This run uses the IHP SG13G2 PDK with a modified .lib file. The gates' delay, capacitance and power values were changed, so the results differ from those of the original IHP SG13G2. The other PDK files (.lef, .gds, wire RC) are unchanged.

File: config.mk
export PLATFORM = ihp-sg13g2
export DESIGN_NAME = tt_prj_sel_ctrl_flat
export DESIGN_NICKNAME = d
export VERILOG_FILES = /design/src/rtl/tt_mux_pkg.sv /design/src/rtl/tt_prj_sel_ctrl_if.sv /design/src/rtl/tt_ctrl_sync.sv /design/src/rtl/tt_prj_sel_ctrl.sv /design/src/flat_wrapper.sv
export SDC_FILE = /design/constraint.sdc
export NUM_CORES = 1
export LEC_CHECK = 0
export ABC_CLOCK_PERIOD_IN_PS = 800
export BUFFER_PORTS_ARGS = -buffer_cell sg13g2_buf_2
export CORE_ASPECT_RATIO = 2
export CORE_UTILIZATION = 40
export CTS_CLUSTER_DIAMETER = 80
export CTS_CLUSTER_SIZE = 8
export DETAILED_ROUTE_END_ITERATION = 8
export GPL_ROUTABILITY_DRIVEN = 0
export GPL_TIMING_DRIVEN = 0
export HOLD_SLACK_MARGIN = 0.08
export LIB_FILES = /design/modified/sg13g2_stdcell_typ_1p20V_25C.lib
export PLACE_DENSITY = 0.8
export SLEW_MARGIN = 40
export SYNTH_ARGS = -nofsm -noshare
export SYNTH_HDL_FRONTEND = slang
export SYNTH_HIERARCHICAL = 1
export SYNTH_SLANG_ARGS = --single-unit
File: constraint.sdc
create_clock -name clk -period 0.8 [get_ports clk]
set_input_delay 0.08 -clock clk [delete_from_list [all_inputs] [get_ports clk]]
set_output_delay 0.08 -clock clk [all_outputs]
set_load 0.05 [all_outputs]
File: src/rtl/tt_mux_pkg.sv
// Shared widths, field offsets and FSM state type for the project-select mux.
package tt_mux_pkg;

    localparam int IW_W = 18;  // {uio_in, ui_in, rst_n, clk}
    localparam int OW_W = 24;  // {uio_oe, uio_out, uo_out}

    // Input word field offsets
    localparam int IW_CLK  = 0;
    localparam int IW_RSTN = 1;
    localparam int IW_UI   = 2;
    localparam int IW_UIO  = 10;

    // Output word field offsets
    localparam int OW_UO      = 0;
    localparam int OW_UIO_OUT = 8;
    localparam int OW_UIO_OE  = 16;

    typedef enum logic [1:0] {
        IDLE,
        ARMING,
        ACTIVE
    } sel_state_t;

endpackage

File: src/rtl/tt_prj_sel_ctrl_if.sv
// Pad/project bus between the select controller and the wrapper array.
// slave: the controller side; master: pads + project wrappers.
interface tt_prj_sel_ctrl_if #(
    parameter int N_PROJ = 8
);
    import tt_mux_pkg::*;

    logic [IW_W-1:0]        pad_iw;
    logic [N_PROJ*OW_W-1:0] prj_ow;
    logic [IW_W-1:0]        prj_iw;
    logic [N_PROJ-1:0]      prj_ena;
    logic [OW_W-1:0]        pad_ow;

    modport slave (
        input  pad_iw,
        input  prj_ow,
        output prj_iw,
        output prj_ena,
        output pad_ow
    );

    modport master (
        output pad_iw,
        output prj_ow,
        input  prj_iw,
        input  prj_ena,
        input  pad_ow
    );

endinterface

File: src/rtl/tt_ctrl_sync.sv
// 2-FF synchroniser for an asynchronous pad strobe. RISE=1 turns the
// synchronised level into a one-clk pulse on its rising edge.
module tt_ctrl_sync #(
    parameter bit RISE = 1'b0
) (
    input  logic clk,
    input  logic rst,
    input  logic async_i,
    output logic sync_o
);

    logic [1:0] sync_q;

    // Two-stage metastability filter
    always_ff @(posedge clk) begin
        if (rst) sync_q <= '0;
        else     sync_q <= {sync_q[0], async_i};
    end

    if (RISE) begin : g_rise
        logic dly_q;

        // Delayed copy of the synchronised level for edge detection
        always_ff @(posedge clk) begin
            if (rst) dly_q <= 1'b0;
            else     dly_q <= sync_q[1];
        end

        assign sync_o = sync_q[1] & ~dly_q;
    end else begin : g_lvl
        assign sync_o = sync_q[1];
    end

endmodule

File: src/rtl/tt_prj_sel_ctrl.sv
// Project-select controller: decodes pad strobes into a select counter and a
// one-hot wrapper enable, broadcasts the pad input word, muxes the selected
// project's output word back to the pads.
// Build option: TT_OW_REG_EN registers pad_ow (one clk latency).
module tt_prj_sel_ctrl
    import tt_mux_pkg::*;
#(
    parameter int N_PROJ     = 8,
    parameter int ADDR_W     = 4,
    parameter int SETTLE_CYC = 4
) (
    input  logic              clk,
    input  logic              rst,
    input  logic              ctrl_sel_rst,
    input  logic              ctrl_sel_inc,
    input  logic              ctrl_ena,
    tt_prj_sel_ctrl_if.slave  bus,
    output logic [ADDR_W-1:0] cur_sel,
    output logic              active
);

    localparam int CNT_W = (SETTLE_CYC > 1) ? $clog2(SETTLE_CYC) : 1;

    logic sel_rst_s, inc_s, ena_s;

    tt_ctrl_sync #(.RISE(1'b0)) u_sync_rst (
        .clk(clk), .rst(rst), .async_i(ctrl_sel_rst), .sync_o(sel_rst_s)
    );
    tt_ctrl_sync #(.RISE(1'b1)) u_sync_inc (
        .clk(clk), .rst(rst), .async_i(ctrl_sel_inc), .sync_o(inc_s)
    );
    tt_ctrl_sync #(.RISE(1'b0)) u_sync_ena (
        .clk(clk), .rst(rst), .async_i(ctrl_ena), .sync_o(ena_s)
    );

    sel_state_t        state_q;
    logic [ADDR_W-1:0] cur_sel_q;
    logic [CNT_W-1:0]  cnt_q;
    logic              block_q;   // set on any select change; cleared once ena drops
    logic [N_PROJ-1:0] prj_ena_q;
    logic              active_q;

    logic [N_PROJ-1:0] onehot;
    logic [OW_W-1:0]   sel_ow;
    logic              sel_valid;

    // Extra top bit keeps the compare correct when N_PROJ == 2^ADDR_W
    assign sel_valid = {1'b0, cur_sel_q} < (ADDR_W+1)'(N_PROJ);

    // Decode the select counter into a slot mask and pick that slot's output word
    always_comb begin
        onehot = '0;
        sel_ow = '0;
        for (int k = 0; k < N_PROJ; k++) begin
            if (cur_sel_q == ADDR_W'(k)) begin
                onehot[k] = 1'b1;
                sel_ow    = bus.prj_ow[k*OW_W +: OW_W];
            end
        end
    end

    // Select counter and IDLE/ARMING/ACTIVE sequencing; priority sel_rst > inc > ena
    always_ff @(posedge clk) begin
        if (rst) begin
            state_q   <= IDLE;
            cur_sel_q <= '0;
            cnt_q     <= '0;
            block_q   <= 1'b0;
            prj_ena_q <= '0;
            active_q  <= 1'b0;
        end else if (sel_rst_s) begin
            state_q   <= IDLE;
            cur_sel_q <= '0;
            cnt_q     <= '0;
            block_q   <= 1'b1;
            prj_ena_q <= '0;
            active_q  <= 1'b0;
        end else if (inc_s) begin
            if (cur_sel_q != '1) cur_sel_q <= cur_sel_q + ADDR_W'(1);
            state_q   <= IDLE;
            cnt_q     <= '0;
            block_q   <= 1'b1;
            prj_ena_q <= '0;
            active_q  <= 1'b0;
        end else begin
            case (state_q)
                IDLE: begin
                    if (!ena_s) begin
                        block_q <= 1'b0;
                    end else if (!block_q && sel_valid) begin
                        if (SETTLE_CYC == 1) begin
                            state_q   <= ACTIVE;
                            prj_ena_q <= onehot;
                            active_q  <= 1'b1;
                        end else begin
                            state_q <= ARMING;
                            cnt_q   <= CNT_W'(1);
                        end
                    end
                end
                ARMING: begin
                    if (!ena_s) begin
                        state_q <= IDLE;
                        cnt_q   <= '0;
                    end else if (cnt_q == CNT_W'(SETTLE_CYC - 1)) begin
                        state_q   <= ACTIVE;
                        cnt_q     <= '0;
                        prj_ena_q <= onehot;
                        active_q  <= 1'b1;
                    end else begin
                        cnt_q <= cnt_q + CNT_W'(1);
                    end
                end
                ACTIVE: begin
                    if (!ena_s) begin
                        state_q   <= IDLE;
                        prj_ena_q <= '0;
                        active_q  <= 1'b0;
                    end
                end
                default: state_q <= IDLE;
            endcase
        end
    end

    assign bus.prj_ena = prj_ena_q;
    assign cur_sel     = cur_sel_q;
    assign active      = active_q;

    // Unselected projects see clk=0 and rst_n=0
    assign bus.prj_iw = active_q ? bus.pad_iw : '0;

`ifdef TT_OW_REG_EN
    logic [OW_W-1:0] pad_ow_q;
    logic [OW_W-1:0] pad_ow_d;

    assign pad_ow_d = active_q ? sel_ow : '0;

    // Retime the pad output word; clears one clk after active falls
    always_ff @(posedge clk) begin
        if (rst) pad_ow_q <= '0;
        else     pad_ow_q <= pad_ow_d;
    end

    assign bus.pad_ow = pad_ow_q;
`else
    assign bus.pad_ow = active_q ? sel_ow : '0;
`endif

endmodule

File: src/flat_wrapper.sv
// flat-port wrapper written by rule: the top's interface ports become plain ports
module tt_prj_sel_ctrl_flat import tt_mux_pkg::*;
#(
    parameter int N_PROJ     = 8,
    parameter int ADDR_W     = 4,
    parameter int SETTLE_CYC = 4
)
  (clk, rst, ctrl_sel_rst, ctrl_sel_inc, ctrl_ena, cur_sel, active, bus_pad_iw, bus_prj_ow, bus_prj_iw, bus_prj_ena, bus_pad_ow);
  tt_prj_sel_ctrl_if #(.N_PROJ(N_PROJ)) bus_i ();
  input  logic clk;
  input  logic rst;
  input  logic ctrl_sel_rst;
  input  logic ctrl_sel_inc;
  input  logic ctrl_ena;
  output logic [ADDR_W-1:0] cur_sel;
  output logic active;
  input wire logic [$bits(bus_i.pad_iw)-1:0] bus_pad_iw;
  input wire logic [$bits(bus_i.prj_ow)-1:0] bus_prj_ow;
  output wire logic [$bits(bus_i.prj_iw)-1:0] bus_prj_iw;
  output wire logic [$bits(bus_i.prj_ena)-1:0] bus_prj_ena;
  output wire logic [$bits(bus_i.pad_ow)-1:0] bus_pad_ow;
  assign bus_i.pad_iw = bus_pad_iw;
  assign bus_i.prj_ow = bus_prj_ow;
  assign bus_prj_iw = bus_i.prj_iw;
  assign bus_prj_ena = bus_i.prj_ena;
  assign bus_pad_ow = bus_i.pad_ow;
  tt_prj_sel_ctrl #(.N_PROJ(N_PROJ), .ADDR_W(ADDR_W), .SETTLE_CYC(SETTLE_CYC)) u_core (.clk(clk), .rst(rst), .ctrl_sel_rst(ctrl_sel_rst), .ctrl_sel_inc(ctrl_sel_inc), .ctrl_ena(ctrl_ena), .bus(bus_i), .cur_sel(cur_sel), .active(active));
endmodule
File: ihp-sg13g2_excerpts/config.mk
# Some lines of ihp-sg13g2/config.mk
# The design's config.mk overrides what is set with ?=.
export DONT_USE_CELLS += \
sg13g2_lgcp_1 \
sg13g2_sighold \
sg13g2_slgcp_1 \
sg13g2_dfrbp_2
export CORE_MARGIN ?= 17.5
export PLACE_DENSITY ?= 0.65
export MIN_ROUTING_LAYER    ?= Metal2
export MAX_ROUTING_LAYER    ?= Metal5
File: ihp-sg13g2_excerpts/tech.lef
# Some lines of ihp-sg13g2/lef/sg13g2_tech.lef
LAYER Metal1
  TYPE ROUTING ;
  DIRECTION HORIZONTAL ;
  PITCH 0.42 ;
  WIDTH 0.16 ;
END Metal1
LAYER Metal2
  TYPE ROUTING ;
  DIRECTION VERTICAL ;
  PITCH 0.48 ;
  WIDTH 0.20 ;
END Metal2
LAYER Metal3
  TYPE ROUTING ;
  DIRECTION HORIZONTAL ;
  PITCH 0.42 ;
  WIDTH 0.20 ;
END Metal3
LAYER Metal4
  TYPE ROUTING ;
  DIRECTION VERTICAL ;
  PITCH 0.48 ;
  WIDTH 0.20 ;
END Metal4
LAYER Metal5
  TYPE ROUTING ;
  DIRECTION HORIZONTAL ;
  PITCH 0.42 ;
  WIDTH 0.20 ;
END Metal5
# Some lines of ihp-sg13g2/lef/sg13g2_stdcell.lef
SITE CoreSite
  CLASS CORE ;
  SIZE 0.48 BY 3.78 ;
END CoreSite
File: ihp-sg13g2_excerpts/setRC.tcl
# Some lines of ihp-sg13g2/setRC.tcl
# kohm/um and pF/um, for estimates until the routed wires are extracted.
set_layer_rc -layer Metal2 -resistance 2.53519E-03 -capacitance 1.69121E-04
set_layer_rc -layer Metal3 -resistance 1.54329E-03 -capacitance 1.82832E-04
set_layer_rc -layer Metal4 -resistance 6.31424E-04 -capacitance 1.66454E-04
set_layer_rc -layer Metal5 -resistance 6.84051E-04 -capacitance 8.57431E-05
set_wire_rc -signal -resistance 2.07259E-03 -capacitance 1.73072E-04
set_wire_rc -clock -resistance 2.48603E-03 -capacitance 1.44812E-04
File: ihp-sg13g2_excerpts/modified/cells.lib
/* Modified .lib (not the original IHP SG13G2 values) */
/* Excerpt of the modified library that the flow read. It holds, for a selection of cell families,
   the type with the most total area after synthesis (run 1). Some cells of the worst setup path
   after layout (run 1) are included. Delay tables are given for some arcs of that path, cut to the
   rows and columns near its slews and loads. Where several tables fit an arc's edges, the slowest
   sets its delay; tables that set no delay on this path are left out. Further tables are examples,
   with their first few index points only. Everything else is left out. */
/* /design/modified/sg13g2_stdcell_typ_1p20V_25C.lib (modified) */
library (sg13g2_stdcell_typ_1p20V_25C) {
  delay_model : table_lookup;
  capacitive_load_unit (1,pf);
  leakage_power_unit : "1pW";
  time_unit : "1ns";
  voltage_unit : "1V";
  nom_voltage : 1.2;
  power_lut_template (POWER_7x7ds1) {
    variable_1 : input_transition_time;
    variable_2 : total_output_net_capacitance;
  }
  lu_table_template (TIMING_DELAY_7x7ds1) {
    variable_1 : input_net_transition;
    variable_2 : total_output_net_capacitance;
  }
  power_lut_template (passive_POWER_7x1ds1) {
    variable_1 : input_transition_time;
  }
  cell (sg13g2_a22oi_1) {
    area : 10.8486;
    cell_leakage_power : 105.537;
    pin (Y) {
      direction : "output";
      function : "!((A1*A2)+(B1*B2))";
      max_capacitance : 0.3;
      timing () {
        related_pin : "B1";
        timing_sense : negative_unate;
        timing_type : combinational;
        when : "(A1 * !A2)";
        cell_fall (TIMING_DELAY_7x7ds1) {
          index_1 ("0.0186, 0.0966");
          index_2 ("0.001, 0.0234");
          values ( \
            "0.0306458, 0.103368", \
            "0.0507576, 0.132425" \
          );
        }
      }
      internal_power () {
        related_pin : "B2";
        rise_power (POWER_7x7ds1) {
          index_1 ("0.0186, 0.0966");
          index_2 ("0.001, 0.0234, 0.039");
          values ( \
            "0.00138032, 0.00151066, 0.00150436", \
            "0.00123906, 0.00139004, 0.00142227" \
          );
        }
      }
    }
    pin (A1) {
      direction : "input";
      capacitance : 0.00304154;
    }
    pin (A2) {
      direction : "input";
      capacitance : 0.00303378;
    }
    pin (B1) {
      direction : "input";
      capacitance : 0.00297711;
    }
    pin (B2) {
      direction : "input";
      capacitance : 0.00295508;
    }
  }
  cell (sg13g2_and2_1) {
    area : 9.072;
    cell_leakage_power : 112.84;
    pin (X) {
      direction : "output";
      function : "(A*B)";
      max_capacitance : 0.3;
      timing () {
        related_pin : "A";
        timing_sense : positive_unate;
        timing_type : combinational;
        cell_rise (TIMING_DELAY_7x7ds1) {
          index_1 ("0.0186, 0.0966, 0.174");
          index_2 ("0.001, 0.0234, 0.039");
          values ( \
            "0.053701, 0.109416, 0.144816", \
            "0.0797746, 0.136278, 0.171616", \
            "0.0968849, 0.154058, 0.189579" \
          );
        }
      }
    }
    pin (A) {
      direction : "input";
      capacitance : 0.00239001;
    }
    pin (B) {
      direction : "input";
      capacitance : 0.00238395;
    }
  }
  cell (sg13g2_buf_16) {
    area : 45.36;
    pin (X) {
      direction : "output";
      function : "A";
      max_capacitance : 4.8;
      timing () {
        related_pin : "A";
        timing_sense : positive_unate;
        timing_type : combinational;
        cell_fall (TIMING_DELAY_7x7ds1) {
          index_1 ("0.0186, 0.0966");
          index_2 ("0.001, 0.3744");
          values ( \
            "0.0656478, 0.134742", \
            "0.104163, 0.174604" \
          );
        }
      }
    }
    pin (A) {
      direction : "input";
      capacitance : 0.0122759;
    }
  }
  cell (sg13g2_buf_8) {
    area : 23.5872;
    cell_leakage_power : 595.713;
    pin (X) {
      direction : "output";
      function : "A";
      max_capacitance : 2.4;
      timing () {
        related_pin : "A";
        timing_sense : positive_unate;
        timing_type : combinational;
        cell_rise (TIMING_DELAY_7x7ds1) {
          index_1 ("0.0186, 0.0966");
          index_2 ("0.001, 0.1872, 0.312");
          values ( \
            "0.0581052, 0.133859, 0.179481", \
            "0.0974256, 0.174403, 0.21987" \
          );
        }
        cell_fall (TIMING_DELAY_7x7ds1) {
          index_1 ("0.0186, 0.0966");
          index_2 ("0.001, 0.1872, 0.312");
          values ( \
            "0.0655624, 0.133727, 0.170874", \
            "0.104206, 0.173629, 0.210838" \
          );
        }
      }
    }
    pin (A) {
      direction : "input";
      capacitance : 0.00616736;
    }
  }
  cell (sg13g2_dfrbpq_1) {
    area : 48.9888;
    cell_leakage_power : 382.887;
    pin (Q) {
      direction : "output";
      function : "IQ";
      max_capacitance : 0.3;
    }
    pin (CLK) {
      direction : "input";
      capacitance : 0.00271429;
      internal_power () {
        rise_power (passive_POWER_7x1ds1) {
          index_1 ("0.0186, 0.0966, 0.174");
          values ( \
            "0.00872697, 0.0084218, 0.00844265" \
          );
        }
      }
    }
    pin (D) {
      direction : "input";
      capacitance : 0.00139123;
    }
    pin (RESET_B) {
      direction : "input";
      capacitance : 0.00498493;
    }
    ff (IQ,IQN) {
      clear : "RESET_B'";
      clocked_on : "CLK";
      next_state : "D";
    }
  }
  cell (sg13g2_dfrbpq_2) {
    area : 50.8032;
    pin (Q) {
      direction : "output";
      function : "IQ";
      max_capacitance : 0.6;
      timing () {
        related_pin : "CLK";
        timing_sense : non_unate;
        timing_type : rising_edge;
        cell_fall (TIMING_DELAY_7x7ds1) {
          index_1 ("0.0186, 0.0966, 0.174");
          index_2 ("0.001, 0.0468");
          values ( \
            "0.14678, 0.201669", \
            "0.179848, 0.234673", \
            "0.202125, 0.256946" \
          );
        }
      }
    }
    pin (CLK) {
      direction : "input";
      capacitance : 0.00272348;
    }
    pin (D) {
      direction : "input";
      capacitance : 0.00139481;
    }
    pin (RESET_B) {
      direction : "input";
      capacitance : 0.00502811;
    }
    ff (IQ,IQN) {
      clear : "RESET_B'";
      clocked_on : "CLK";
      next_state : "D";
    }
  }
  cell (sg13g2_inv_1) {
    area : 5.4432;
    cell_leakage_power : 34.6518;
    pin (Y) {
      direction : "output";
      function : "!(A)";
      max_capacitance : 0.3;
      timing () {
        related_pin : "A";
        timing_sense : negative_unate;
        timing_type : combinational;
        cell_rise (TIMING_DELAY_7x7ds1) {
          index_1 ("0.0186, 0.0966");
          index_2 ("0.001, 0.0234");
          values ( \
            "0.0207703, 0.0857459", \
            "0.0402317, 0.128653" \
          );
        }
      }
    }
    pin (A) {
      direction : "input";
      capacitance : 0.00215059;
    }
  }
  cell (sg13g2_mux2_1) {
    area : 18.144;
    cell_leakage_power : 137.95;
    pin (X) {
      direction : "output";
      function : "(!S*A0)+(S*A1)";
      max_capacitance : 0.3;
      timing () {
        related_pin : "A0";
        timing_sense : positive_unate;
        timing_type : combinational;
        cell_rise (TIMING_DELAY_7x7ds1) {
          index_1 ("0.0186, 0.0966");
          index_2 ("0.001, 0.0234, 0.039");
          values ( \
            "0.0863164, 0.163473, 0.211971", \
            "0.125117, 0.202637, 0.251241" \
          );
        }
      }
      internal_power () {
        related_pin : "S";
        rise_power (POWER_7x7ds1) {
          index_1 ("0.0186, 0.0966, 0.174");
          index_2 ("0.001, 0.0234, 0.039");
          values ( \
            "0.0084414, 0.00879535, 0.00882093", \
            "0.00835645, 0.00869246, 0.00874677", \
            "0.00832743, 0.0085976, 0.00865489" \
          );
        }
      }
    }
    pin (A0) {
      direction : "input";
      capacitance : 0.00233566;
    }
    pin (A1) {
      direction : "input";
      capacitance : 0.00242307;
    }
    pin (S) {
      direction : "input";
      capacitance : 0.00424226;
    }
  }
  cell (sg13g2_nand2b_1) {
    area : 9.072;
    cell_leakage_power : 140.194;
    pin (Y) {
      direction : "output";
      function : "!(!A_N*B)";
      max_capacitance : 0.3;
      timing () {
        related_pin : "A_N";
        timing_sense : positive_unate;
        timing_type : combinational;
        cell_fall (TIMING_DELAY_7x7ds1) {
          index_1 ("0.0186, 0.0966");
          index_2 ("0.001, 0.0234");
          values ( \
            "0.0670358, 0.169794", \
            "0.101498, 0.204891" \
          );
        }
      }
    }
    pin (A_N) {
      direction : "input";
      capacitance : 0.00217491;
    }
    pin (B) {
      direction : "input";
      capacitance : 0.00293461;
    }
  }
  cell (sg13g2_nor2_1) {
    area : 7.2576;
    cell_leakage_power : 48.0956;
    pin (Y) {
      direction : "output";
      function : "!(A+B)";
      max_capacitance : 0.3;
    }
    pin (A) {
      direction : "input";
      capacitance : 0.00197644;
    }
    pin (B) {
      direction : "input";
      capacitance : 0.00189739;
    }
  }
  cell (sg13g2_nor2_2) {
    area : 10.8864;
    pin (Y) {
      direction : "output";
      function : "!(A+B)";
      max_capacitance : 0.3;
      timing () {
        related_pin : "B";
        timing_sense : negative_unate;
        timing_type : combinational;
        cell_rise (TIMING_DELAY_7x7ds1) {
          index_1 ("0.0186, 0.0966");
          index_2 ("0.0234, 0.039");
          values ( \
            "0.069522, 0.101482", \
            "0.0932694, 0.125947" \
          );
        }
      }
    }
    pin (A) {
      direction : "input";
      capacitance : 0.00377216;
    }
    pin (B) {
      direction : "input";
      capacitance : 0.00364281;
    }
  }
  cell (sg13g2_o21ai_1) {
    area : 9.072;
    cell_leakage_power : 145.636;
    pin (Y) {
      direction : "output";
      function : "!((A1+A2)*B1)";
      max_capacitance : 0.3;
      timing () {
        related_pin : "A1";
        timing_sense : negative_unate;
        timing_type : combinational;
        cell_rise (TIMING_DELAY_7x7ds1) {
          index_1 ("0.0186, 0.0966, 0.174");
          index_2 ("0.001, 0.0234, 0.039");
          values ( \
            "0.0521364, 0.174429, 0.258168", \
            "0.0743717, 0.199705, 0.283664", \
            "0.0888295, 0.221337, 0.305603" \
          );
        }
      }
    }
    pin (A1) {
      direction : "input";
      capacitance : 0.00215779;
    }
    pin (A2) {
      direction : "input";
      capacitance : 0.00213798;
    }
    pin (B1) {
      direction : "input";
      capacitance : 0.00205416;
    }
  }
  cell (sg13g2_or2_1) {
    area : 9.072;
    cell_leakage_power : 66.6391;
    pin (X) {
      direction : "output";
      function : "(A+B)";
      max_capacitance : 0.3;
      timing () {
        related_pin : "A";
        timing_sense : positive_unate;
        timing_type : combinational;
        cell_rise (TIMING_DELAY_7x7ds1) {
          index_1 ("0.0186, 0.0966");
          index_2 ("0.001, 0.0234");
          values ( \
            "0.0343837, 0.074628", \
            "0.0570535, 0.0976171" \
          );
        }
      }
    }
    pin (A) {
      direction : "input";
      capacitance : 0.00182687;
    }
    pin (B) {
      direction : "input";
      capacitance : 0.00169987;
    }
  }
  cell (sg13g2_tiehi) {
    area : 7.2576;
    cell_leakage_power : 67.3567;
    pin (L_HI) {
      direction : "output";
      function : "1";
    }
  }
}
(results with the modified .lib)
[Word level (Yosys, flattened, before mapping)]
Index checks and enable logic that the tools add are counted.
Word-level totals
  bits in read-only memories: 0
  latch bits: 0
  word-level logic and storage cells: 85
  output and inout bits: 55
  bits in registers: 25
  memories: 0
  memory bits (writable): 0
  input port bits: 215
Cells by class
  div/mod/pow operators: 0
  add/sub/neg operators: 2
  eq/ne operators: 18
  muxes and demuxes: 38
  multipliers: 0
  reduce and logical (&&, ||, !) cells: 14
  shift operators: 0
  order comparisons: 1
  bitwise gates (word level): 2
Operators with widths (count)
  2-to-1 mux 24 bit: 9
  2-to-1 mux 8 bit: 3
  2-to-1 mux 18 bit: 1
  == test 4 x 3 -> 1 bit (second input constant): 4
  case mux 8 bit (2 select lines): 1
  2-to-1 mux 1 bit: 14
  2-to-1 mux 2 bit: 7
  == test 4 x 2 -> 1 bit (second input constant): 2
  AND reduction 4 bit: 2
  inequality test 2 bit (second input constant): 3
  case mux 2 bit (3 select lines): 1
  adder 4 x 1 -> 4 bit (second input constant): 1
  == test 2 bit (second input constant): 2
  == test 4 x 1 -> 1 bit (second input constant): 1
  zero test 4 bit: 1
  < comparator 4 bit (second input constant): 1
  inequality test 2 x 1 -> 1 bit (second input constant): 2
  inequality test 4 bit (second input constant): 1
  case mux 2 bit (2 select lines): 1
  AND reduction 2 bit: 2
  nonzero test 2 bit: 2
  inequality test 3 x 1 -> 1 bit (second input constant): 1
  inequality test 3 x 2 -> 1 bit (second input constant): 1
  AND reduction 3 bit: 1
  other kinds (11): 11

[Longest topological paths before layout]
Gate-level depths: netlist (run 1).
  word-level depth: 10
  gate-level depth with buffers: 8
  mapped depth without buffers: 5

[By module]
The synthesis (run 1) kept the hierarchy.
By module, submodules not included
  tt_prj_sel_ctrl: cells an instance 392, area an instance 5194.1 um2, seq. area each 881.8 um2, times used 1
  tt_ctrl_sync (u_core.u_sync_ena ...): cells an instance 5, area an instance 123.4 um2, seq. area each 98.0 um2, times used 2
  tt_ctrl_sync (u_core.u_sync_inc): cells an instance 8, area an instance 197.8 um2, seq. area each 147.0 um2, times used 1

[Worst setup path after synthesis (run 1)]
Ideal clock, no wire load.
  kind: register -> output
  start point: register u_core.cur_sel_q[0] (netlist: u_core/cur_sel[0])
  end point: output port bus_pad_ow[2]
  buffers on the path: 3
  arrival time: 1104 ps
  required time: 720 ps
  setup slack: -384 ps
  cell stages (with the launch flop): 9
  cells stage by stage: dfrbpq_1 buf_16 nor2b_1 buf_8 and2_1 buf_4 a22oi_1 and2_1 a21oi_1
Between the ends
  longest elaborated chain between the ends: 10
  elaborated cells on any way between the ends: 17
  classes of those cells: 7 x eq/ne; 9 x mux; 1 x reduce/logical
RTL lines
  start, declared: line tt_prj_sel_ctrl.sv:37  | logic [ADDR_W-1:0] cur_sel_q;
  start signal, assigned: line tt_prj_sel_ctrl.sv:79  | if (cur_sel_q != '1) cur_sel_q <= cur_sel_q + ADDR_W'(1);
  zero test 4 bit: line tt_prj_sel_ctrl.sv:55  | if (cur_sel_q == ADDR_W'(k)) begin
  2-to-1 mux 24 bit (7 in a row): line tt_prj_sel_ctrl.sv:55
  2-to-1 mux 24 bit *: line tt_prj_sel_ctrl.sv:55
  2-to-1 mux 24 bit *: line tt_prj_sel_ctrl.sv:147  | assign bus.pad_ow = active_q ? sel_ow : '0;
  end, declared: line flat_wrapper.sv:21  | output wire logic [$bits(bus_i.pad_ow)-1:0] bus_pad_ow;
Every way passes the cells marked *; elsewhere a longest branch is shown, timed or not.

[Worst setup path in the final report (run 1)]
  start point: register u_core.cur_sel_q[2] (netlist: u_core/cur_sel[2])
  end point: output port bus_pad_ow[17]
Same word-level chain as after synthesis.

[Use of the excerpt's cells after synthesis (run 1)]
Cells by type
  dfrbpq_1: count 25, total area 1224.7 um2
  a22oi_1: count 62, total area 672.6 um2
  mux2_1: count 35, total area 635.0 um2
  buf_8: count 19, total area 448.2 um2
  and2_1: count 44, total area 399.2 um2
  nor2_1: count 38, total area 275.8 um2
  nand2b_1: count 19, total area 172.4 um2
  buf_16: count 2, total area 90.7 um2
  or2_1: count 9, total area 81.6 um2
  o21ai_1: count 4, total area 36.3 um2
  tiehi: count 4, total area 29.0 um2
  inv_1: count 4, total area 21.8 um2
  nor2_2: count 1, total area 10.9 um2
  types not in the excerpt (17): count 144, total area 1540.4 um2
  total: count 410, total area 5638.6 um2

[Cell delays on the worst setup path of the routed design (run 1)]
With extracted wires. A load is pins plus wire; the timer also models wire resistance, so a delay can differ from the table's value at that load.
Launch
  kind: register -> output
  launch clock arrival: 0.1463 ns
Arc by arc
  dfrbpq_2: pins CLK -> Q, transitions rise -> fall, wire delay to the input 0.0000 ns, input slew 0.0322 ns, output load 0.0446 pF, cell delay 0.2045 ns, output arrival 0.3508 ns
  buf_16: pins A -> X, transitions fall -> fall, wire delay to the input 0.0002 ns, input slew 0.0712 ns, output load 0.0223 pF, cell delay 0.0956 ns, output arrival 0.4466 ns
  buf_16: pins A -> X, transitions fall -> fall, wire delay to the input 0.0005 ns, input slew 0.0228 ns, output load 0.0558 pF, cell delay 0.0774 ns, output arrival 0.5246 ns
  buf_8: pins A -> X, transitions fall -> fall, wire delay to the input 0.0020 ns, input slew 0.0270 ns, output load 0.0129 pF, cell delay 0.0740 ns, output arrival 0.6006 ns
  nor2_2: pins B -> Y, transitions fall -> rise, wire delay to the input 0.0002 ns, input slew 0.0215 ns, output load 0.0369 pF, cell delay 0.0976 ns, output arrival 0.6984 ns
  buf_1: pins A -> X, transitions rise -> rise, wire delay to the input 0.0009 ns, input slew 0.1153 ns, output load 0.0062 pF, cell delay 0.1075 ns, output arrival 0.8068 ns
  a22oi_1: pins B1 -> Y, transitions rise -> fall, wire delay to the input 0.0001 ns, input slew 0.0389 ns, output load 0.0127 pF, cell delay 0.0748 ns, output arrival 0.8818 ns
  nand2b_1: pins A_N -> Y, transitions fall -> fall, wire delay to the input 0.0003 ns, input slew 0.0738 ns, output load 0.0112 pF, cell delay 0.1383 ns, output arrival 1.0204 ns
  a21oi_2: pins A2 -> Y, transitions fall -> rise, wire delay to the input 0.0002 ns, input slew 0.0863 ns, output load 0.0115 pF, cell delay 0.0834 ns, output arrival 1.1039 ns
  buf_8: pins A -> X, transitions rise -> rise, wire delay to the input 0.0002 ns, input slew 0.0605 ns, output load 0.0599 pF, cell delay 0.1025 ns, output arrival 1.2066 ns
At the end point
  arrival time: 1.2085 ns
  required time: 0.7200 ns
  setup slack: -0.4885 ns

(results with the modified .lib)
==> results of run 1 <==
[layout by cell type (no fill, tap or decap), types with 6 or more instances in the layout]
master,instances
and2_1,31
nand3_1,11
nand2_2,10
buf_4,11
nand2b_1,17
nand2_1,8
nor2_1,24
buf_1,46
nand4_1,6
mux4_1,6
buf_16,37
nor2b_2,8
a21oi_1,15
nor2_2,15
and2_2,13
buf_8,65
tiehi,25
nor2b_1,15
nor3_2,6
a21oi_2,18
a22oi_1,62
buf_2,245
dfrbpq_2,6
dfrbpq_1,19
or2_1,8
mux2_1,35
[metrics by stage]
step / hold WS, ps / area (um^2) / worst slack (ps)
final: 152 / 11300 / -489
after global routing: 168 / 11300 / -550
after CTS: 151 / 10700 / -432
after detailed placement: 193 / 8740 / -1030
after global placement: 203 / 8550 / -241
after floorplan: 121 / 6110 / -178
[power groups by stage]
stage	registers, uW	logic, uW	clock network, uW
finish	1370	831	787
global route	1370	868	854
CTS	1360	746	801
detailed placement	1380	661	0
global placement	1380	631	0
floorplan	1380	279	0
[how the worst max path moves through the flow]
stage / start / end / slack [ps] / cells after the start
2_1_floorplan: u_core/cur_sel[1] / bus_pad_ow[23] / -180 / 6
3_3_place_gp: u_core/cur_sel[0] / bus_pad_ow[1] / -240 / 8
3_5_place_dp: u_core/cur_sel[0] / bus_pad_ow[15] / -1030 / 10
4_1_cts: u_core/cur_sel[2] / bus_pad_ow[17] / -430 / 8
5_1_grt: u_core/cur_sel[1] / bus_pad_ow[8] / -550 / 11
6_report: u_core/cur_sel[2] / bus_pad_ow[17] / -490 / 9
[cell families (layout without fill, tap and decap cells)]
| logic type | Yosys count | in the layout | synth area share (%) |
|---|---|---|---|
| flops | 25 | 25 | 21.7 |
| other cells | 4 | 25 | 0.515 |
| simple gates | 186 | 186 | 28.9 |
| buf+inv | 52 | 414 | 14.8 |
| mux | 41 | 41 | 15.3 |
| compound gates | 102 | 102 | 18.8 |
[Yosys cell counts (all sizes together) (6+ instances only)]
| cell type | instances | area share (%) |
|---|---|---|
| a21oi | 33 | 5.4 |
| a22oi | 62 | 12 |
| and2 | 44 | 7.1 |
| buf | 46 | 14 |
| dfrbpq | 25 | 22 |
| inv | 6 | 0.64 |
| mux2 | 35 | 11 |
| mux4 | 6 | 4.1 |
| nand2 | 18 | 2.3 |
| nand2b | 19 | 3.1 |
| nand3 | 11 | 1.8 |
| nand4 | 6 | 1.2 |
| nor2 | 39 | 5.1 |
| nor2b | 23 | 3.9 |
| nor3 | 10 | 1.6 |
| or2 | 9 | 1.4 |
[sequential cells by signal, summed over array words and instances, names as in the netlist]
name                            count
u_core/bus.prj_ena                  8
u_core/cur_sel                      4
u_core/cnt_q                        2
u_core/state_q                      2
u_core/u_sync_ena/sync_q            2
u_core/u_sync_inc/sync_q            2
u_core/u_sync_rst/sync_q            2
u_core/active                       1
u_core/block_q                      1
u_core/u_sync_inc/g_rise.dly_q      1
[timing repair]
action,CTS,global route
setup buffers,42,30
hold buffers,4,0
pin swaps,45,43
hold endpoints to repair,4,0
resized for setup,206,60
endpoints found under the setup margin,55,49
[layer usage]
metal	up-vias	GRT usage, %
Metal1	2223	-
Metal2	2556	43.1
Metal3	600	18.4
Metal4	14	4.18
Metal5	-	0
[layout make-up]
type / count / area, um^2 / share of cell area, %
sequential: 25 / 1240 / 10.9
tie: 25 / 181 / 1.60
multi-input combinational: 329 / 3860 / 34.1
clock buffer: 8 / 161 / 1.43
buffer: 29 / 842 / 7.43
timing repair buffer: 371 / 4990 / 44.0
inverter: 6 / 58.1 / 0.512
[worst max-delay path, cell delays in order (launching register included)]
cell and delay [ps]:
dfrbpq_2 200, buf_16 100, buf_16 80, buf_8 70
nor2_2 100, buf_1 110, a22oi_1 70, nand2b_1 140
a21oi_2 80, buf_8 100
==> out/qor.yml, run 1 <==
clock_tree:
  cts_buffer_depth: 2
  cts_tree: "done"
  cts.sinks: 25
  cts_root_buf: "buf_8"
  clk_latency_ps: 150
  cts_max_level: 2
  numCtsBuffers: 5
  path_clk_slew_ps: 30
floorplan:
  nWellTaps: 0
  dieWidth_um: 119
  rows: 44
  die_height_um: 203
  dieArea_um2: 24100
  num_io_pins: 270
  coreArea_um2: 13900
  start_util_pct: 40.6
setup_path:
  rr_startpoint: "u_core/cur_sel[2]"
  r2r_cells: 9
  crit_fanout: 7
  cp-start-kind: "register"
  r2r_slack_ps: -190
  crit_path_end_kind: "output port"
  worstPathArrival_ps: 1210
  cp.required_ps: 720
  critPathKind: "register to output port"
  r2r_end: "u_core/bus.prj_ena[2]"
global_routing:
  grt_max_degree: 9
  grt_use_total_pct: 15.6
  grt_pass1_vias: 4591
  grt_overflow: 0
  antenna_found_initial: 0
  grt_pass1_wl_um: 39900
layout:
  fill_cells: 469
  final_util_pct: 81.6
  finalNetCount: 1007
  area_growth_pct: 101
  drive_gt1_share_pct: 56.2
  n_antenna_cell: 0
  fin_cells: 793
sta:
  period_share_pct: 161
  slew_viol_final: 0
  tightestPinTransition_ps: 162
  finalHoldViolations: 0
  clock_skew_ps: 2.98
  setup_slack_ps: -489
  fmax_mhz: 776
  max_slew_margin_pct: 93.5
  fin_setup_tns_ps: -12470
  grt_setup_unrepaired: "yes"
  finalSetupViolations: 46
  post-route-min-period_ps: 1290
  drv_fanout: 0
power:
  clock_power_share_pct: 26.4
  ir_drop_v: 0.00774
  total_power_uw: 2990
  power_density_nw_per_um2: 264
  switching_share_pct: 22.6
  leakagePower_uw: 0.311
  p_seq_share_pct: 45.8
  combPwrFrac_pct: 27.8
  switchingPower_uw: 673
  cell_internal_pwr_uw: 2310
drt:
  vias: 5393
  wl_metal4_um: 5730
  first_iter_violations: 552
  wl_metal3_um: 11000
  drc: 0
  ant_nets: 0
  wl_metal2_um: 15100
  highest_layer: "Metal5"
  wl_per_cell_um: 40.2
  drt-total-wl_um: 31900
  avgViaCountPerCell: 6.80
  dr.pass1.iters: 5
run_status:
  violations: "negative setup slack"
  status: "finished, violations left"
synthesis:
  synthFlopType: "dfrbpq_1"
  netlist_instances: 410
  yosysWarnings: 7
  ys_seq_elements: 25
  synthesis.area_um2: 5640
  ys_types: 30
  synth_area_per_cell_um2: 13.8
  ys_seq_area_share_pct: 21.7
placed_design:
  numPortBuffers: 269
  placed_cells: 726
  hpwl_um: 22400
run:
  drv_cap: 0
hold_path:
  hold_end: "u_core/u_sync_inc/g_rise.dly_q"
  worstHoldStart: "rst"
  holdCritPathClass: "input pin to register"
  hold_depth: 3
(Power assumes the default switching activity.)
==> run 2, diff against run 1 <==
--- a/config.mk
+++ b/config.mk
@@ -13,7 +13,6 @@
 export CTS_CLUSTER_SIZE = 8
 export DETAILED_ROUTE_END_ITERATION = 8
 export GPL_ROUTABILITY_DRIVEN = 0
-export GPL_TIMING_DRIVEN = 0
 export HOLD_SLACK_MARGIN = 0.08
 export LIB_FILES = /design/modified/sg13g2_stdcell_typ_1p20V_25C.lib
 export PLACE_DENSITY = 0.8
(results with the modified .lib)
==> out/qor.yml, run 2 (synthesis results as in run 1) <==
setup_path:
  worstPathArrival_ps: 1140  # -70 ps
  cp_num_buf_inv: 3  # -2
  crit_path_frequent_cell: "buf_8"
  cp-start-kind: "register"
  crit_fanout: 8  # +1
  slowest_stage: "dfrbpq_2"
  crit_family: "buffers and inverters"
  cp.required_ps: 720  # about the same
  crit_path_end_kind: "output port"
  critPathKind: "register to output port"
  slowest_delay_ps: 220  # +20 ps
  path_cells: "buf_2 -> nor3_1 -> buf_8 -> a22oi_1 -> and2_1 -> a21oi_2 -> buf_8"
drt:
  wl_per_cell_um: 39.3  # -2.2%
  drt-total-wl_um: 31300  # -1.8%
  dr.pass1.iters: 4  # -1
  avgViaCountPerCell: 6.76  # -0.56%
  drc: 0  # unchanged
  first_iter_violations: 627  # +14%
  vias: 5383  # -0.19%
  ant_nets: 0  # unchanged
layout:
  area_growth_pct: 80.6
  largest_register_ff_count: 8  # unchanged
  fill_cells: 569  # +21%
  finalNetCount: 1010  # +0.30%
  drive_gt1_share_pct: 52.5  # -3.7 points
  n_antenna_cell: 0  # unchanged
  mostFrequentLayoutCells: "257 x buf_2, 75 x buf_8, 66 x buf_1"
  layout_commonest_cell: "buf_2"
sta:
  finalHoldViolations: 0  # unchanged
  drv_fanout: 0  # unchanged
  slew_viol_final: 0  # unchanged
  post-route-min-period_ps: 1220  # -70.5 ps
  setup_slack_ps: -418  # +70.5 ps
  fmax_mhz: 821  # +5.8%
  finalSetupViolations: 32  # -30%
  grt_setup_unrepaired: "yes"
  clock_skew_ps: 2.96  # -0.0170 ps
  tightestPinTransition_ps: 228  # +66.1 ps
  period_share_pct: 152  # -8.8 points
  fin_setup_tns_ps: -8530  # +3940 ps
  max_slew_margin_pct: 90.9  # -2.6 points
global_routing:
  grt_overflow: 0  # unchanged
  grt_max_degree: 9  # unchanged
  grt_pass1_wl_um: 39200  # -1.9%
  antenna_found_initial: 0  # unchanged
  grt_use_total_pct: 15.3  # -0.36 points
  grt_pass1_vias: 4577  # -0.30%
clock_tree:
  cts_max_level: 2  # unchanged
  cts_buffer_depth: 2  # unchanged
  cts_root_buf: "buf_8"
  clk_latency_ps: 140  # about the same
  numCtsBuffers: 5  # unchanged
  cts_tree: "done"
  cts.sinks: 25  # unchanged
  path_clk_slew_ps: 30  # about the same
power:
  p_seq_share_pct: 46.6  # +0.8 points
  cell_internal_pwr_uw: 2270  # -2.0%
  switching_share_pct: 22.8  # +0.22 points
  power_density_nw_per_um2: 288  # +9.3%
  clock_power_share_pct: 26.8  # +0.4 points
  combPwrFrac_pct: 26.6  # -1.2 points
  leakagePower_uw: 0.358  # +15%
  switchingPower_uw: 669  # -0.69%
  ir_drop_v: 0.00715  # -7.6%
  total_power_uw: 2940  # -1.7%
run_status:
  violations: "negative setup slack"
  status: "finished, violations left"
floorplan:
  nWellTaps: 0  # unchanged
  rows: 44  # unchanged
  num_io_pins: 270  # unchanged
  coreArea_um2: 13900  # unchanged
  die_height_um: 203  # unchanged
  dieArea_um2: 24100  # unchanged
  start_util_pct: 40.6  # unchanged
  dieWidth_um: 119  # unchanged
hold_path:
  holdCritPathClass: "input pin to register"
run:
  drv_cap: 0  # unchanged
placed_design:
  numPortBuffers: 269  # unchanged
  hpwl_um: 21800  # -3.0%
run 2: changes by cell type in the layout (fill, tap and decap cells not counted), sizes merged:
cell / previous run / this run
buf: 404 / 408
dlygate4sd3: 4 / 3
run 2: path summary, 6_finish.rpt:
kind	start	endpoint	slack [ps]	cells after the start
max reg2reg	u_core/cur_sel[0]	u_core/bus.prj_ena[5]	-100	6
min reg2reg	u_core/u_sync_ena/sync_q[0]	u_core/u_sync_ena/sync_q[1]	210	1
max	u_core/cur_sel[1]	bus_pad_ow[2]	-420	7
min	rst	u_core/cur_sel[3]	120	3
run 2: repair_timing:
action	4_1_cts	5_1_grt
gates resized for setup	144	47
pin swaps	36	35
setup buffers	16	31
endpoints found under the hold margin	3	0
hold buffers	3	0
setup endpoints to repair	44	47
run 2: power by group through the flow:
stage | Clock, uW | Sequential, uW | Combinational, uW
2_1_floorplan | 0 | 1380 | 279
3_3_place_gp | 0 | 1380 | 598
3_5_place_dp | 0 | 1380 | 622
4_1_cts | 794 | 1370 | 676
5_1_grt | 847 | 1370 | 816
6_report | 786 | 1370 | 782
run 2: area by class of cell:
cell class	count	area, um^2	share of cell area [%]
flip-flops and latches	25	1230	12.1
clock buffers	8	161	1.58
multi-input cells	329	3810	37.4
tie cells	25	181	1.78
inverters	6	36.3	0.356
repair buffers	403	4770	46.8
run 2: metrics by stage:
step	std cells	hold WS [ps]	util, %	area [um^2]	setup WS [ps]
floorplan	431	121	-	6110	-178
global placement	757	203	60.4	8400	-215
detailed placement	757	205	60.4	8400	-235
CTS	783	122	69.7	9690	-292
global route	796	136	73.4	10200	-435
finish	796	123	73.4	10200	-418
run 2: metal layers:
| metal | track usage [%] | wire length (um) | vias up |
|---|---|---|---|
| Metal1 | - | - | 2232 |
| Metal2 | 41.0 | 13800 | 2462 |
| Metal3 | 17.6 | 10400 | 687 |
| Metal4 | 5.63 | 7090 | 2 |
| Metal5 | 0 | 3 | - |
run 2: worst min-delay path, stage by stage:
cell and delay [ps]:
buf_2 60, or2_1 70, a21oi_1 30
==> run 3, diff against run 2 <==
--- a/config.mk
+++ b/config.mk
@@ -7,17 +7,17 @@
 export LEC_CHECK = 0
 export ABC_CLOCK_PERIOD_IN_PS = 800
 export BUFFER_PORTS_ARGS = -buffer_cell sg13g2_buf_2
+export CAP_MARGIN = 0
 export CORE_ASPECT_RATIO = 2
-export CORE_UTILIZATION = 40
+export CORE_UTILIZATION = 41
 export CTS_CLUSTER_DIAMETER = 80
 export CTS_CLUSTER_SIZE = 8
 export DETAILED_ROUTE_END_ITERATION = 8
 export GPL_ROUTABILITY_DRIVEN = 0
 export HOLD_SLACK_MARGIN = 0.08
 export LIB_FILES = /design/modified/sg13g2_stdcell_typ_1p20V_25C.lib
-export PLACE_DENSITY = 0.8
+export PLACE_DENSITY = 0.79
 export SLEW_MARGIN = 40
 export SYNTH_ARGS = -nofsm -noshare
 export SYNTH_HDL_FRONTEND = slang
-export SYNTH_HIERARCHICAL = 1
 export SYNTH_SLANG_ARGS = --single-unit
(results with the modified .lib)
==> out/qor.yml, run 3 <==
run_status:
  status: "finished, violations left"
  violations: "negative setup slack"
clock_tree:
  clk_latency_ps: 150  # about the same
  cts_max_level: 2  # unchanged
  numCtsBuffers: 5  # unchanged
  cts_buffer_depth: 2  # unchanged
  cts_root_buf: "buf_8"
  cts_tree: "done"
  cts.sinks: 25  # unchanged
  path_clk_slew_ps: 30  # about the same
layout:
  area_growth_pct: 70.7
  layout_commonest_cell: "buf_2"
  fill_cells: 653  # +15%
  drive_gt1_share_pct: 52.5  # about the same
  largest_register_ff_count: 8  # unchanged
  finalNetCount: 1026  # +1.6%
  n_antenna_cell: 0  # unchanged
  mostFrequentLayoutCells: "258 x buf_2, 74 x buf_8, 56 x buf_1"
  stdcell_area_um2: 10700  # +4.9%
synthesis:
  synthesis.area_um2: 6260  # +11%
  yosysWarnings: 1  # -6
  synthXorXnorAreaFrac_pct: 0.232  # +0.23 points
  synth_most_common_cell: "a21oi_1"
  synth_area_leader_cell: "dfrbpq_1"
  synthFlopType: "dfrbpq_1"
  synth_comb_area_leader: "simple AND/OR/NAND/NOR gates"
  ys_seq_elements: 25  # unchanged
  netlist_instances: 420  # +2.4%
  synth_compound_area_share_pct: 17.7  # -1.0 points
  ys_seq_area_share_pct: 19.6  # -2.1 points
  synth-simple-area-share_pct: 25.7  # -3.1 points
  synth_area_per_cell_um2: 14.9  # +8.3%
  synthTopCellsByCount: "45 x a21oi_1, 42 x mux2_1, 27 x a22oi_1, 27 x and2_1, 25 x dfrbpq_1"
  ys_types: 39  # +30%
  synth_top_area_share_pct: 19.6  # -2.1 points
  synthMuxAreaShare_pct: 17.7  # +2.4 points
  synth.area.top_cells: "dfrbpq_1 20%, mux2_1 12%, buf_16 8.0%"
drt:
  first_iter_violations: 436  # -30%
  wl_per_cell_um: 30.7  # -22%
  ant_nets: 0  # unchanged
  drc: 0  # unchanged
  vias: 4779  # -11%
  drt-total-wl_um: 24900  # -20%
  dr.pass1.iters: 5  # +1
  avgViaCountPerCell: 5.89  # -13%
floorplan:
  start_util_pct: 42.3  # +1.7 points
  die_height_um: 210  # +3.3%
  dieArea_um2: 25700  # +6.3%
  num_io_pins: 270  # unchanged
  dieWidth_um: 122  # +2.8%
  coreArea_um2: 14800  # +6.4%
  nWellTaps: 0  # unchanged
  rows: 45  # +2.3%
setup_path:
  rr_startpoint: "u_core.cur_sel[1]"
  cp-start-kind: "register"
  cp.required_ps: 720  # about the same
  crit_fanout: 7  # -1
  crit_path_end_kind: "output port"
  startpoint: "u_core.cur_sel[1]"
  worstPathArrival_ps: 1050  # -90 ps
  critPathKind: "register to output port"
sta:
  grt_setup_unrepaired: "yes"
  finalHoldViolations: 0  # unchanged
  slew_viol_final: 0  # unchanged
  finalSetupViolations: 31  # -3.1%
  post-route-min-period_ps: 1130  # -91.6 ps
  period_share_pct: 141  # -11 points
  fmax_mhz: 888  # +8.1%
  drv_fanout: 0  # unchanged
  max_slew_margin_pct: 91.9  # +0.94 points
  whs_ps: 183  # +60.8 ps
  tightestPinTransition_ps: 204  # -23.6 ps
  setup_slack_ps: -326  # +91.6 ps
  clock_skew_ps: 5.21  # +2.25 ps
global_routing:
  grt_pass1_wl_um: 35100  # -10%
  grt_pass1_vias: 4595  # +0.39%
  grt_max_degree: 9  # unchanged
  grt_overflow: 0  # unchanged
  grt_use_total_pct: 12.5  # -2.7 points
  antenna_found_initial: 0  # unchanged
placed_design:
  place_area_um2: 8880  # +5.7%
  post-place-ws_ps: -224  # +11.1 ps
  hpwl_um: 20600  # -5.3%
  numPortBuffers: 269  # unchanged
power:
  leakagePower_uw: 0.378  # +5.6%
  power_density_nw_per_um2: 273  # -5.3%
  ir_drop_v: 0.00325  # -55%
hold_path:
  worstHoldStart: "rst"
  holdCritPathClass: "input pin to register"
run:
  drv_cap: 0  # unchanged
[run 3: through the flow]
stage               util (%)  total power [uW]  std cells  setup TNS, ps
detailed placement      60.1              2040        778          -5740
floorplan                  -              1710        444          -2610
finish                  72.3              2910        812          -7500
global route            72.3              3050        812          -9530
CTS                     68.5              2880        805          -7460
global placement        60.1              2020        778          -5150
[run 3: per-layer routing]
| layer | vias up | track usage, % | wire length, um |
|---|---|---|---|
| Metal3 | 261 | 16.1 | 9240 |
| Metal1 | 2290 | - | - |
| Metal2 | 2222 | 34.5 | 13900 |
| Metal5 | - | 0 | 11 |
| Metal4 | 6 | 1.09 | 1770 |
[run 3: final cells by class]
class                   instances  area (um^2)  area share (%)
repair buffers                406         4900            45.8
clock buffers                   8          161            1.51
flip-flops and latches         25         1230            11.5
inverters                      24          143            1.34
tie cells                      25          181            1.70
multi-input cells             324         4070            38.1
[run 3: path summary, 6_finish.rpt]
path	endpoint	slack, ps	cells after the start
hold reg to reg	u_core.u_sync_ena.sync_q[1]	210	1
hold / removal	u_core.bus.prj_ena[6]	180	3
setup reg to reg	u_core.cur_sel[2]	-160	6
setup / recovery	bus_pad_ow[8]	-330	8
[run 3: logic make-up after synthesis]
| group | after synthesis |
|---|---|
| compound gates | 108 |
| xor+xnor | 1 |
| other cells | 1 |
| buf+inv | 70 |
| mux | 52 |
| simple gates | 163 |
| flops | 25 |
[run 3: timing repair]
action,4_1_cts,5_1_grt
endpoints found under the hold margin,3,0
endpoints found under the setup margin,48,59
hold buffers,3,0
setup buffers,17,12
pin swaps,20,40
resized for setup,128,63
[run 3: power by group]
group | switching, uW | internal, uW
Combinational | 311 | 451
Clock | 299 | 482
Sequential | 12.1 | 1360
Total | 622 | 2290
[run 3: critical path, cell delays in order, from the launching register on]
cell      delay, ps
dfrbpq_2        220
buf_8           110
and2_2          100
buf_8            80
buf_1            70
a22oi_1          50
nand2b_1        100
a21oi_2          60
buf_8           100
